<file path="src/rtl/cache_mem_arbiter.sv">
// Single-port RAM arbiter between icache (read) and dcache (read/write); dcache has fixed priority.
// Optional fairness: define ARB_FAIR_EN to force an icache grant after MAX_DSTREAK dcache words.
module cache_mem_arbiter #(
  parameter int ADDR_W      = 32,
  parameter int DATA_W      = 32,
  parameter int TIMEOUT     = 255,
  parameter int MAX_DSTREAK = 4
) (
  input  logic              CLK,
  input  logic              RST,
  input  logic              iREN,
  input  logic [ADDR_W-1:0] iaddr,
  output logic              iwait,
  output logic [DATA_W-1:0] iload,
  input  logic              dREN,
  input  logic              dWEN,
  input  logic [ADDR_W-1:0] daddr,
  input  logic [DATA_W-1:0] dstore,
  output logic              dwait,
  output logic [DATA_W-1:0] dload,
  output logic              ramREN,
  output logic              ramWEN,
  output logic [ADDR_W-1:0] ramaddr,
  output logic [DATA_W-1:0] ramstore,
  input  logic [DATA_W-1:0] ramload,
  input  logic [1:0]        ramstate,
  output logic              timeout
);

  localparam logic [1:0] RAM_ACCESS = 2'd2;
  localparam logic [7:0] WCNT_LAST  = 8'(TIMEOUT - 1);

  typedef enum logic [1:0] {
    IDLE = 2'd0,
    DGNT = 2'd1,
    IGNT = 2'd2
  } state_t;

  state_t     state_r;
  logic [7:0] wcnt_r;
  logic       d_req_s;
  logic       access_s;
  logic       expire_s;
  logic       fair_force_s;

  assign d_req_s  = dREN | dWEN;
  assign access_s = (ramstate == RAM_ACCESS);
  assign expire_s = (wcnt_r == WCNT_LAST);
  assign iload    = ramload;
  assign dload    = ramload;

`ifdef ARB_FAIR_EN
  logic [2:0] streak_r;

  assign fair_force_s = iREN && ({29'd0, streak_r} >= 32'(MAX_DSTREAK));

  // Streak of dcache completions that happened while icache was kept waiting
  always_ff @(posedge CLK) begin
    if (RST) begin
      streak_r <= 3'd0;
    end else if (!iREN) begin
      streak_r <= 3'd0;
    end else if (state_r == IGNT && access_s) begin
      streak_r <= 3'd0;
    end else if (state_r == DGNT && d_req_s && access_s && streak_r != 3'd7) begin
      streak_r <= streak_r + 3'd1;
    end else begin
      streak_r <= streak_r;
    end
  end
`else
  logic [31:0] unused_max_dstreak_s;

  assign fair_force_s         = 1'b0;
  assign unused_max_dstreak_s = 32'(MAX_DSTREAK);
`endif

  // RAM port mux, handshake back to the caches and the abort pulse
  always_comb begin
    ramREN   = 1'b0;
    ramWEN   = 1'b0;
    ramaddr  = '0;
    ramstore = '0;
    iwait    = 1'b1;
    dwait    = 1'b1;
    timeout  = 1'b0;
    case (state_r)
      DGNT: begin
        ramWEN   = dWEN;
        ramREN   = dREN & ~dWEN;
        ramaddr  = daddr;
        ramstore = dstore;
        if (d_req_s && access_s) begin
          dwait = 1'b0;
        end else if (d_req_s && expire_s) begin
          timeout = 1'b1;
        end else begin
          dwait = 1'b1;
        end
      end
      IGNT: begin
        ramREN  = iREN;
        ramaddr = iaddr;
        if (iREN && access_s) begin
          iwait = 1'b0;
        end else if (iREN && expire_s) begin
          timeout = 1'b1;
        end else begin
          iwait = 1'b1;
        end
      end
      default: begin
        ramREN = 1'b0;
      end
    endcase
  end

  // Grant sequencing: one word per grant, always an idle turnaround before re-arbitration
  always_ff @(posedge CLK) begin
    if (RST) begin
      state_r <= IDLE;
      wcnt_r  <= 8'd0;
    end else begin
      case (state_r)
        IDLE: begin
          wcnt_r <= 8'd0;
          if (fair_force_s) begin
            state_r <= IGNT;
          end else if (d_req_s) begin
            state_r <= DGNT;
          end else if (iREN) begin
            state_r <= IGNT;
          end else begin
            state_r <= IDLE;
          end
        end
        DGNT: begin
          if (!d_req_s || access_s || expire_s) begin
            state_r <= IDLE;
            wcnt_r  <= 8'd0;
          end else begin
            wcnt_r  <= wcnt_r + 8'd1;
          end
        end
        IGNT: begin
          if (!iREN || access_s || expire_s) begin
            state_r <= IDLE;
            wcnt_r  <= 8'd0;
          end else begin
            wcnt_r  <= wcnt_r + 8'd1;
          end
        end
        default: begin
          state_r <= IDLE;
          wcnt_r  <= 8'd0;
        end
      endcase
    end
  end

endmodule
</file>
<file path="config.mk">
export PLATFORM = ihp-sg13g2
export DESIGN_NAME = cache_mem_arbiter
export DESIGN_NICKNAME = d
export VERILOG_FILES = /design/src/rtl/cache_mem_arbiter.sv
export SDC_FILE = /design/constraint.sdc
export NUM_CORES = 1
export LEC_CHECK = 0
export ABC_AREA = 0
export BUFFER_PORTS_ARGS = -buffer_cell sg13g2_buf_2
export CORE_MARGIN = 22
export CORE_UTILIZATION = 30
export DETAILED_ROUTE_END_ITERATION = 6
export PLACE_DENSITY = 0.85
export REMOVE_ABC_BUFFERS = 1
export SYNTH_ARGS = -nofsm -noshare
export SYNTH_HDL_FRONTEND = slang
export SYNTH_SLANG_ARGS = --single-unit
</file>
<file path="constraint.sdc">
create_clock -name CLK -period 2.2 [get_ports CLK]
set_input_delay 0 -clock CLK [delete_from_list [all_inputs] [get_ports CLK]]
set_output_delay 0 -clock CLK [all_outputs]
set_load 0.01 [all_outputs]
</file>
<file path="ihp-sg13g2_excerpts/config.mk">
# From ihp-sg13g2/config.mk (excerpt)
# A value set with ?= is a default, which the design's own settings replace.
export DONT_USE_CELLS += \
sg13g2_lgcp_1 \
sg13g2_sighold \
sg13g2_slgcp_1 \
sg13g2_dfrbp_2
export CORE_MARGIN ?= 17.5
export PLACE_DENSITY ?= 0.65
export MIN_ROUTING_LAYER    ?= Metal2
export MAX_ROUTING_LAYER    ?= Metal5
</file>
<file path="ihp-sg13g2_excerpts/tech.lef">
# From ihp-sg13g2/lef/sg13g2_tech.lef (excerpt)
LAYER Metal2
  TYPE ROUTING ;
  DIRECTION VERTICAL ;
  PITCH 0.48 ;
  WIDTH 0.20 ;
END Metal2
LAYER Metal3
  TYPE ROUTING ;
  DIRECTION HORIZONTAL ;
  PITCH 0.42 ;
  WIDTH 0.20 ;
END Metal3
LAYER Metal4
  TYPE ROUTING ;
  DIRECTION VERTICAL ;
  PITCH 0.48 ;
  WIDTH 0.20 ;
END Metal4
LAYER Metal5
  TYPE ROUTING ;
  DIRECTION HORIZONTAL ;
  PITCH 0.42 ;
  WIDTH 0.20 ;
END Metal5
# From ihp-sg13g2/lef/sg13g2_stdcell.lef (excerpt)
SITE CoreSite
  CLASS CORE ;
  SIZE 0.48 BY 3.78 ;
END CoreSite
</file>
<file path="ihp-sg13g2_excerpts/setRC.tcl">
# From ihp-sg13g2/setRC.tcl (excerpt)
# Resistance in kohm and capacitance in pF, per um of wire. Final timing uses extracted values instead.
set_layer_rc -layer Metal2 -resistance 2.53519E-03 -capacitance 1.69121E-04
set_layer_rc -layer Metal3 -resistance 1.54329E-03 -capacitance 1.82832E-04
set_layer_rc -layer Metal4 -resistance 6.31424E-04 -capacitance 1.66454E-04
set_layer_rc -layer Metal5 -resistance 6.84051E-04 -capacitance 8.57431E-05
set_wire_rc -signal -resistance 2.07259E-03 -capacitance 1.73072E-04
set_wire_rc -clock -resistance 2.48603E-03 -capacitance 1.44812E-04
</file>
<file path="ihp-sg13g2_excerpts/cells.lib">
/* Parts of the Liberty data used for synthesis and timing (excerpt, values as in the source). It
   holds, for a selection of cell families, the type with the most instances after synthesis. It
   also covers part of the worst setup path after layout. Some of that path's arcs have their delay
   table, with only the index points near the path's slews and loads. Where several tables fit an
   arc's edges, the slowest sets its delay; tables that set no delay on this path are left out.
   Other cells, attributes and tables are omitted. */
/* ihp-sg13g2/lib/sg13g2_stdcell_typ_1p20V_25C.lib */
library (sg13g2_stdcell_typ_1p20V_25C) {
  delay_model : table_lookup;
  capacitive_load_unit (1,pf);
  leakage_power_unit : "1pW";
  time_unit : "1ns";
  voltage_unit : "1V";
  nom_temperature : 25;
  nom_voltage : 1.2;
  operating_conditions (sg13g2_stdcell_typ_1p20V_25C) {
    process : 1;
    temperature : 25;
    voltage : 1.2;
  }
  lu_table_template (TIMING_DELAY_7x7ds1) {
    variable_1 : input_net_transition;
    variable_2 : total_output_net_capacitance;
  }
  cell (sg13g2_a22oi_1) {
    area : 10.8486;
    cell_leakage_power : 138.865;
    pin (Y) {
      direction : "output";
      function : "!((A1*A2)+(B1*B2))";
      max_capacitance : 0.3;
      timing () {
        related_pin : "B1";
        timing_sense : negative_unate;
        timing_type : combinational;
        when : "(A1 * !A2)";
        cell_fall (TIMING_DELAY_7x7ds1) {
          index_1 ("0.0966, 0.174");
          index_2 ("0.001, 0.0234");
          values ( \
            "0.0650739, 0.169775", \
            "0.0807496, 0.201356" \
          );
        }
      }
    }
    pin (A1) {
      direction : "input";
      capacitance : 0.00310361;
      rise_capacitance : 0.00308057;
      fall_capacitance : 0.00312665;
    }
    pin (A2) {
      direction : "input";
      capacitance : 0.00309569;
      rise_capacitance : 0.00314706;
      fall_capacitance : 0.00304433;
    }
    pin (B1) {
      direction : "input";
      capacitance : 0.00303787;
      rise_capacitance : 0.00317505;
      fall_capacitance : 0.0029007;
    }
    pin (B2) {
      direction : "input";
      capacitance : 0.00301539;
      rise_capacitance : 0.00307879;
      fall_capacitance : 0.002952;
    }
  }
  cell (sg13g2_and2_1) {
    area : 9.072;
    cell_leakage_power : 137.61;
    pin (X) {
      direction : "output";
      function : "(A*B)";
      max_capacitance : 0.3;
    }
    pin (A) {
      direction : "input";
      capacitance : 0.00254256;
      rise_capacitance : 0.00254437;
      fall_capacitance : 0.00254074;
    }
    pin (B) {
      direction : "input";
      capacitance : 0.00253612;
      rise_capacitance : 0.0025895;
      fall_capacitance : 0.00248274;
    }
  }
  cell (sg13g2_buf_1) {
    area : 7.2576;
    cell_leakage_power : 110.317;
    pin (X) {
      direction : "output";
      function : "A";
      max_capacitance : 0.3;
      timing () {
        related_pin : "A";
        timing_sense : positive_unate;
        timing_type : combinational;
        cell_rise (TIMING_DELAY_7x7ds1) {
          index_1 ("0.0966, 0.174, 0.3294, 0.6408");
          index_2 ("0.001, 0.0234, 0.039");
          values ( \
            "0.0829743, 0.149228, 0.192875", \
            "0.103788, 0.170779, 0.214343", \
            "0.132908, 0.202704, 0.246186", \
            "0.172056, 0.249008, 0.292117" \
          );
        }
      }
    }
    pin (A) {
      direction : "input";
      capacitance : 0.00226339;
      rise_capacitance : 0.00229273;
      fall_capacitance : 0.00223405;
    }
  }
  cell (sg13g2_buf_2) {
    area : 9.072;
    pin (X) {
      direction : "output";
      function : "A";
      max_capacitance : 0.6;
      timing () {
        related_pin : "A";
        timing_sense : positive_unate;
        timing_type : combinational;
        cell_rise (TIMING_DELAY_7x7ds1) {
          index_1 ("0.0186, 0.0966");
          index_2 ("0.001, 0.0468");
          values ( \
            "0.0560683, 0.126202", \
            "0.0935084, 0.164723" \
          );
        }
      }
    }
    pin (A) {
      direction : "input";
      capacitance : 0.00261926;
      rise_capacitance : 0.002663;
      fall_capacitance : 0.00257552;
    }
  }
  cell (sg13g2_dfrbpq_1) {
    area : 48.9888;
    pin (Q) {
      direction : "output";
      function : "IQ";
      max_capacitance : 0.3;
      timing () {
        related_pin : "CLK";
        timing_sense : non_unate;
        timing_type : rising_edge;
        cell_rise (TIMING_DELAY_7x7ds1) {
          index_1 ("0.0186, 0.0966, 0.174");
          index_2 ("0.001, 0.0234, 0.039");
          values ( \
            "0.156312, 0.221556, 0.264872", \
            "0.193883, 0.259702, 0.303134", \
            "0.219552, 0.28525, 0.328671" \
          );
        }
      }
    }
    pin (CLK) {
      direction : "input";
      capacitance : 0.00276968;
      rise_capacitance : 0.00296935;
      fall_capacitance : 0.00253673;
    }
    pin (D) {
      direction : "input";
      capacitance : 0.00141962;
      rise_capacitance : 0.00140953;
      fall_capacitance : 0.00142972;
    }
    pin (RESET_B) {
      direction : "input";
      capacitance : 0.00508666;
      rise_capacitance : 0.00509659;
      fall_capacitance : 0.00507838;
    }
    ff (IQ,IQN) {
      clear : "RESET_B'";
      clocked_on : "CLK";
      next_state : "D";
    }
  }
  cell (sg13g2_inv_1) {
    area : 5.4432;
    cell_leakage_power : 63.0032;
    pin (Y) {
      direction : "output";
      function : "!(A)";
      max_capacitance : 0.3;
      timing () {
        related_pin : "A";
        timing_sense : negative_unate;
        timing_type : combinational;
        cell_rise (TIMING_DELAY_7x7ds1) {
          index_1 ("0.0966, 0.174");
          index_2 ("0.001, 0.0234");
          values ( \
            "0.0398334, 0.127379", \
            "0.0494593, 0.16103" \
          );
        }
      }
    }
    pin (A) {
      direction : "input";
      capacitance : 0.00286745;
      rise_capacitance : 0.0029192;
      fall_capacitance : 0.00281571;
    }
  }
  cell (sg13g2_nor2b_1) {
    area : 9.072;
    pin (Y) {
      direction : "output";
      function : "!(A+!B_N)";
      max_capacitance : 0.3;
      timing () {
        related_pin : "B_N";
        timing_sense : positive_unate;
        timing_type : combinational;
        cell_rise (TIMING_DELAY_7x7ds1) {
          index_1 ("0.0186, 0.0966, 0.174");
          index_2 ("0.001, 0.0234, 0.039");
          values ( \
            "0.0718906, 0.203199, 0.292994", \
            "0.105429, 0.236985, 0.327056", \
            "0.126989, 0.258726, 0.348764" \
          );
        }
      }
    }
    pin (A) {
      direction : "input";
      capacitance : 0.00292348;
      rise_capacitance : 0.00299738;
      fall_capacitance : 0.00284958;
    }
    pin (B_N) {
      direction : "input";
      capacitance : 0.00226593;
      rise_capacitance : 0.00229613;
      fall_capacitance : 0.00223574;
    }
  }
}
</file>
Cells and area after synthesis, for the excerpt's cell types

Instances and area:

| cell type        | count | area (µm²) |
|---|---|---|
| buf_1            | 71    | 515.3 |
| inv_1            | 34    | 185.1 |
| and2_1           | 33    | 299.4 |
| a22oi_1          | 32    | 347.2 |
| dfrbpq_1         | 10    | 489.9 |
| buf_2            | 3     | 27.2 |
| nor2b_1          | 2     | 18.1 |
| other types (16) | 49    | 486.3 |
| total            | 234   | 2368.4 |

Slew, load and delay along the final worst setup path

Extracted parasitics: loads include the wires, and delays are computed at the effective capacitance, not at the whole load.

Path kind: register to output
Clock arrival at the launching flip-flop: 0.1691 ns

Arc by arc:

| cell type | pins     | transitions  | wire delay to the input (ns) | input slew (ns) | fanout | load capacitance (pF) | arc delay (ns) |
|---|---|---|---|---|---|---|---|
| dfrbpq_1  | CLK to Q | rise to rise | 0.0000                       | 0.0402          | 7      | 0.0259                | 0.2389 |
| nor2b_1   | B_N to Y | rise to rise | 0.0003                       | 0.1110          | 8      | 0.0356                | 0.3108 |
| buf_1     | A to X   | rise to rise | 0.0010                       | 0.3036          | 7      | 0.0306                | 0.2172 |
| buf_1     | A to X   | rise to rise | 0.0004                       | 0.1318          | 8      | 0.0359                | 0.1936 |
| a22oi_1   | B1 to Y  | rise to fall | 0.0005                       | 0.1519          | 1      | 0.0096                | 0.1206 |
| inv_1     | A to Y   | fall to rise | 0.0001                       | 0.1131          | 1      | 0.0031                | 0.0505 |
| buf_2     | A to X   | rise to rise | 0.0000                       | 0.0388          | 1      | 0.0166                | 0.0896 |

Arrival time: 1.3930 ns
Data required time: 2.2000 ns
Slack: 0.8070 ns

==> flow_summary.yaml <==
floorplan:
  nWellTaps: 0
  die_w_um: 132.9
  rows: 23
  ios: 268
  die_y_um: 132.9
  initial_utilization_pct: 30.86
  design.core.area_mm2: 0.007679
  dieArea_mm2: 0.01766
worst_setup_path:
  path_buf_inv: 4
  slowest_stage: "nor2b_1"
  r2r-start: "state_r[1]"
  crit_path_start: "state_r[1]"
  cpLargestDelayFamily: "buffers and inverters"
  worstPathRequired_ps: 2200
  cp.depth: 6
  cp_slowest_stage_delay_ps: 310
  arrival_ps: 1390
  path_class: "reg -> out"
  cp_max_fo: 8
  r2r_cells: 4
  crit_top_cell: "buf_1"
  r2r_end: "wcnt_r[2]"
  end_kind: "output pin"
  r2r_setup_slack_ps: 950
  cp-start-kind: "flop"
  worstPathCellList: "nor2b_1 > buf_1 > buf_1 > a22oi_1 > inv_1 > buf_2"
timing:
  grt_setup_unrepaired: "false"
  setup-violations-final: 0
  fin_crit_sh_pct: 63.32
  final.min_clock_period_ps: 1393
  worst_slew_pin_slew_ps: 416.4
  hold_violations: 0
  slew_headroom_pct: 83.39
  max_freq_mhz: 717.9
  fin_tns_setup_ps: 0
  clock_skew_ps: 3.501
  drv_fanout: 0
  maxSlewViolCount: 0
  fin_ws_ps: 807.0
clock_network:
  clk_path_buf_depth: 2
  cts.htree.levels: 1
  cts_tree: "built"
  cts_resized: 0
  cts_inserted_buffers: 3
  postCtsSetupRepairBufs: 0
  clk_pin_slew_worst_paths_ps: 40
  cts_hold_buf: 1
  clock-sinks: 10
  insertion_delay_ps: 170
  cts-root-buf: "buf_4"
synth:
  ys_ff_latch: 10
  synth_flop_cell: "dfrbpq_1"
  yosys-top-cells-count: "buf_1 (71), inv_1 (34), and2_1 (33)"
  synth_cells: 234
  yosysMostFrequentCell: "buf_1"
  ys_warn_count: 1
  ys_types: 23
  yosys.area.top_type: "buf_1"
  netlist.area_leader.share_pct: 21.76
  avgSynthCellArea_um2: 10.13
  synth.top_cells.by_area: "buf_1 (22%), dfrbpq_1 (21%), a22oi_1 (15%)"
  netlist_area_mm2: 0.002370
  synth-seq-area-share_pct: 20.68
drt:
  initialDrtViolationCount: 110
  wl_per_cell_um: 34.53
  antenna_left: 0
  via_count: 1883
  drcViolationCount: 0
  first_pass_iters: 4
  routed_via_density: 5.260
  wl_um: 12360
placed_design:
  dp_hpwl_um: 11200
  gp_congestion: 0.6713
  io_buffers: 171
  place_inst: 354
  place_ws_ps: 957.9
layout:
  multi_input_area_mm2: 0.001130
  nets: 495
  layout-drive-gt1-share_pct: 49.16
  final_cells: 358
  ff_latch_area_um2: 489.9
  utilization_pct: 46.88
  layout-area-overhead-vs-synth_pct: 51.91
  diodes: 0
  fill_cells: 519
hold_path:
  worstHoldPathCells: 0
  hp-class: "in -> out"
  holdPathEnd: "dload[29]"
  hold_start: "ramload[29]"
global_route:
  grt_use_metal2_pct: 17.41
  grt_antenna_before_repair: 0
  globalRouteOverflowTotal: 0
  grt_max_degree: 9
  grt_pass1_wl_um: 15970
  use_metal3_pct: 15.57
  grt.busiest_layer: "Metal2"
  grt.metal4_usage_pct: 0
  grt_pass1_vias: 1844
  grt_use_total_pct: 8.902
power_and_ir_drop:
  leakage_uw: 0.2721
  power_density_mw_per_mm2: 169.9
  p_seq_share_pct: 41.5
  power.total_uw: 611.5
  internal-power_uw: 440.3
  vdd_drop_max_mv: 1.863
  swShare_pct: 27.96
  power_switching_uw: 171.0
  combPwrFrac_pct: 44.0
  clkPwrFrac_pct: 14.5
job:
  cap_violations: 0
outcome:
  status: "finished clean"
## kinds of logic (layout without fill, tap and decap cells)
family                    Yosys count  after routing  share of synthesized area [%]
DFF                                10             10                          20.68
other                               1             10                         0.3064
xor gates and xnor gates            7              7                          4.290
buffers and inverters             109            224                          31.33
and+or+nand+nor                    70             70                          26.81
AOI/OAI and AO/OA                  37             37                          16.57
## how the worst max path moves through the flow
stage             endpoint  slack, ps
6_report        ramaddr[4]        810
4_1_cts         ramaddr[4]        760
3_5_place_dp    ramaddr[4]        960
5_1_grt        ramaddr[21]        650
3_3_place_gp   ramaddr[21]       1030
2_1_floorplan   ramaddr[0]        450
## layout by cell type (no fill, tap or decap), types with 3 or more instances in the layout
cell type | netlist | routed
buf_2 | 3 | 172
inv_1 | 34 | 34
and2_1 | 33 | 33
a22oi_1 | 32 | 32
buf_1 | 71 | 14
nor2_1 | 13 | 13
dfrbpq_1 | 10 | 10
tiehi | 1 | 10
xnor2_1 | 5 | 5
nand2b_1 | 4 | 4
nand3b_1 | 3 | 3
nand2_1 | 3 | 3
nand3_1 | 3 | 3
nand4_1 | 3 | 3
a21oi_1 | 3 | 3
buf_4 | 1 | 3
## final cells by class
type,instances,share of cell area (%)
Timing Repair Buffer,187,46.62
Multi-Input combinational cell,114,31.40
Sequential cell,10,13.61
Inverter,34,5.141
Tie cell,10,2.016
Clock buffer,3,1.210
## power groups by stage
stage	registers (µW)	clock network [µW]	logic (µW)
6_report	254	88.9	269
5_1_grt	254	98.0	291
4_1_cts	254	91.1	270
3_5_place_dp	257	0	268
3_3_place_gp	256	0	262
2_1_floorplan	256	0	109
## metal layers
| metal | share of wire [%] | vias up | routed length, µm |
|---|---|---|---|
| Metal4 | 0.91 | 40 | 113 |
| Metal5 | 8.3 | - | 1028 |
| Metal1 | - | 928 | - |
| Metal3 | 48 | 54 | 5949 |
| Metal2 | 43 | 861 | 5269 |
## through the flow
stage | hold WS, ps | cell area [µm²]
2_1_floorplan | 0 | 1878
3_3_place_gp | 0.07503 | 3540
3_5_place_dp | 0.07503 | 3540
4_1_cts | 0.07503 | 3600
5_1_grt | 0.2817 | 3600
6_report | 0.01475 | 3600
## state kept, by name (all words and copies together), names as in the netlist
signal and cells:
wcnt_r 8, state_r 2
Note: power is estimated with default switching activity, not from simulation.
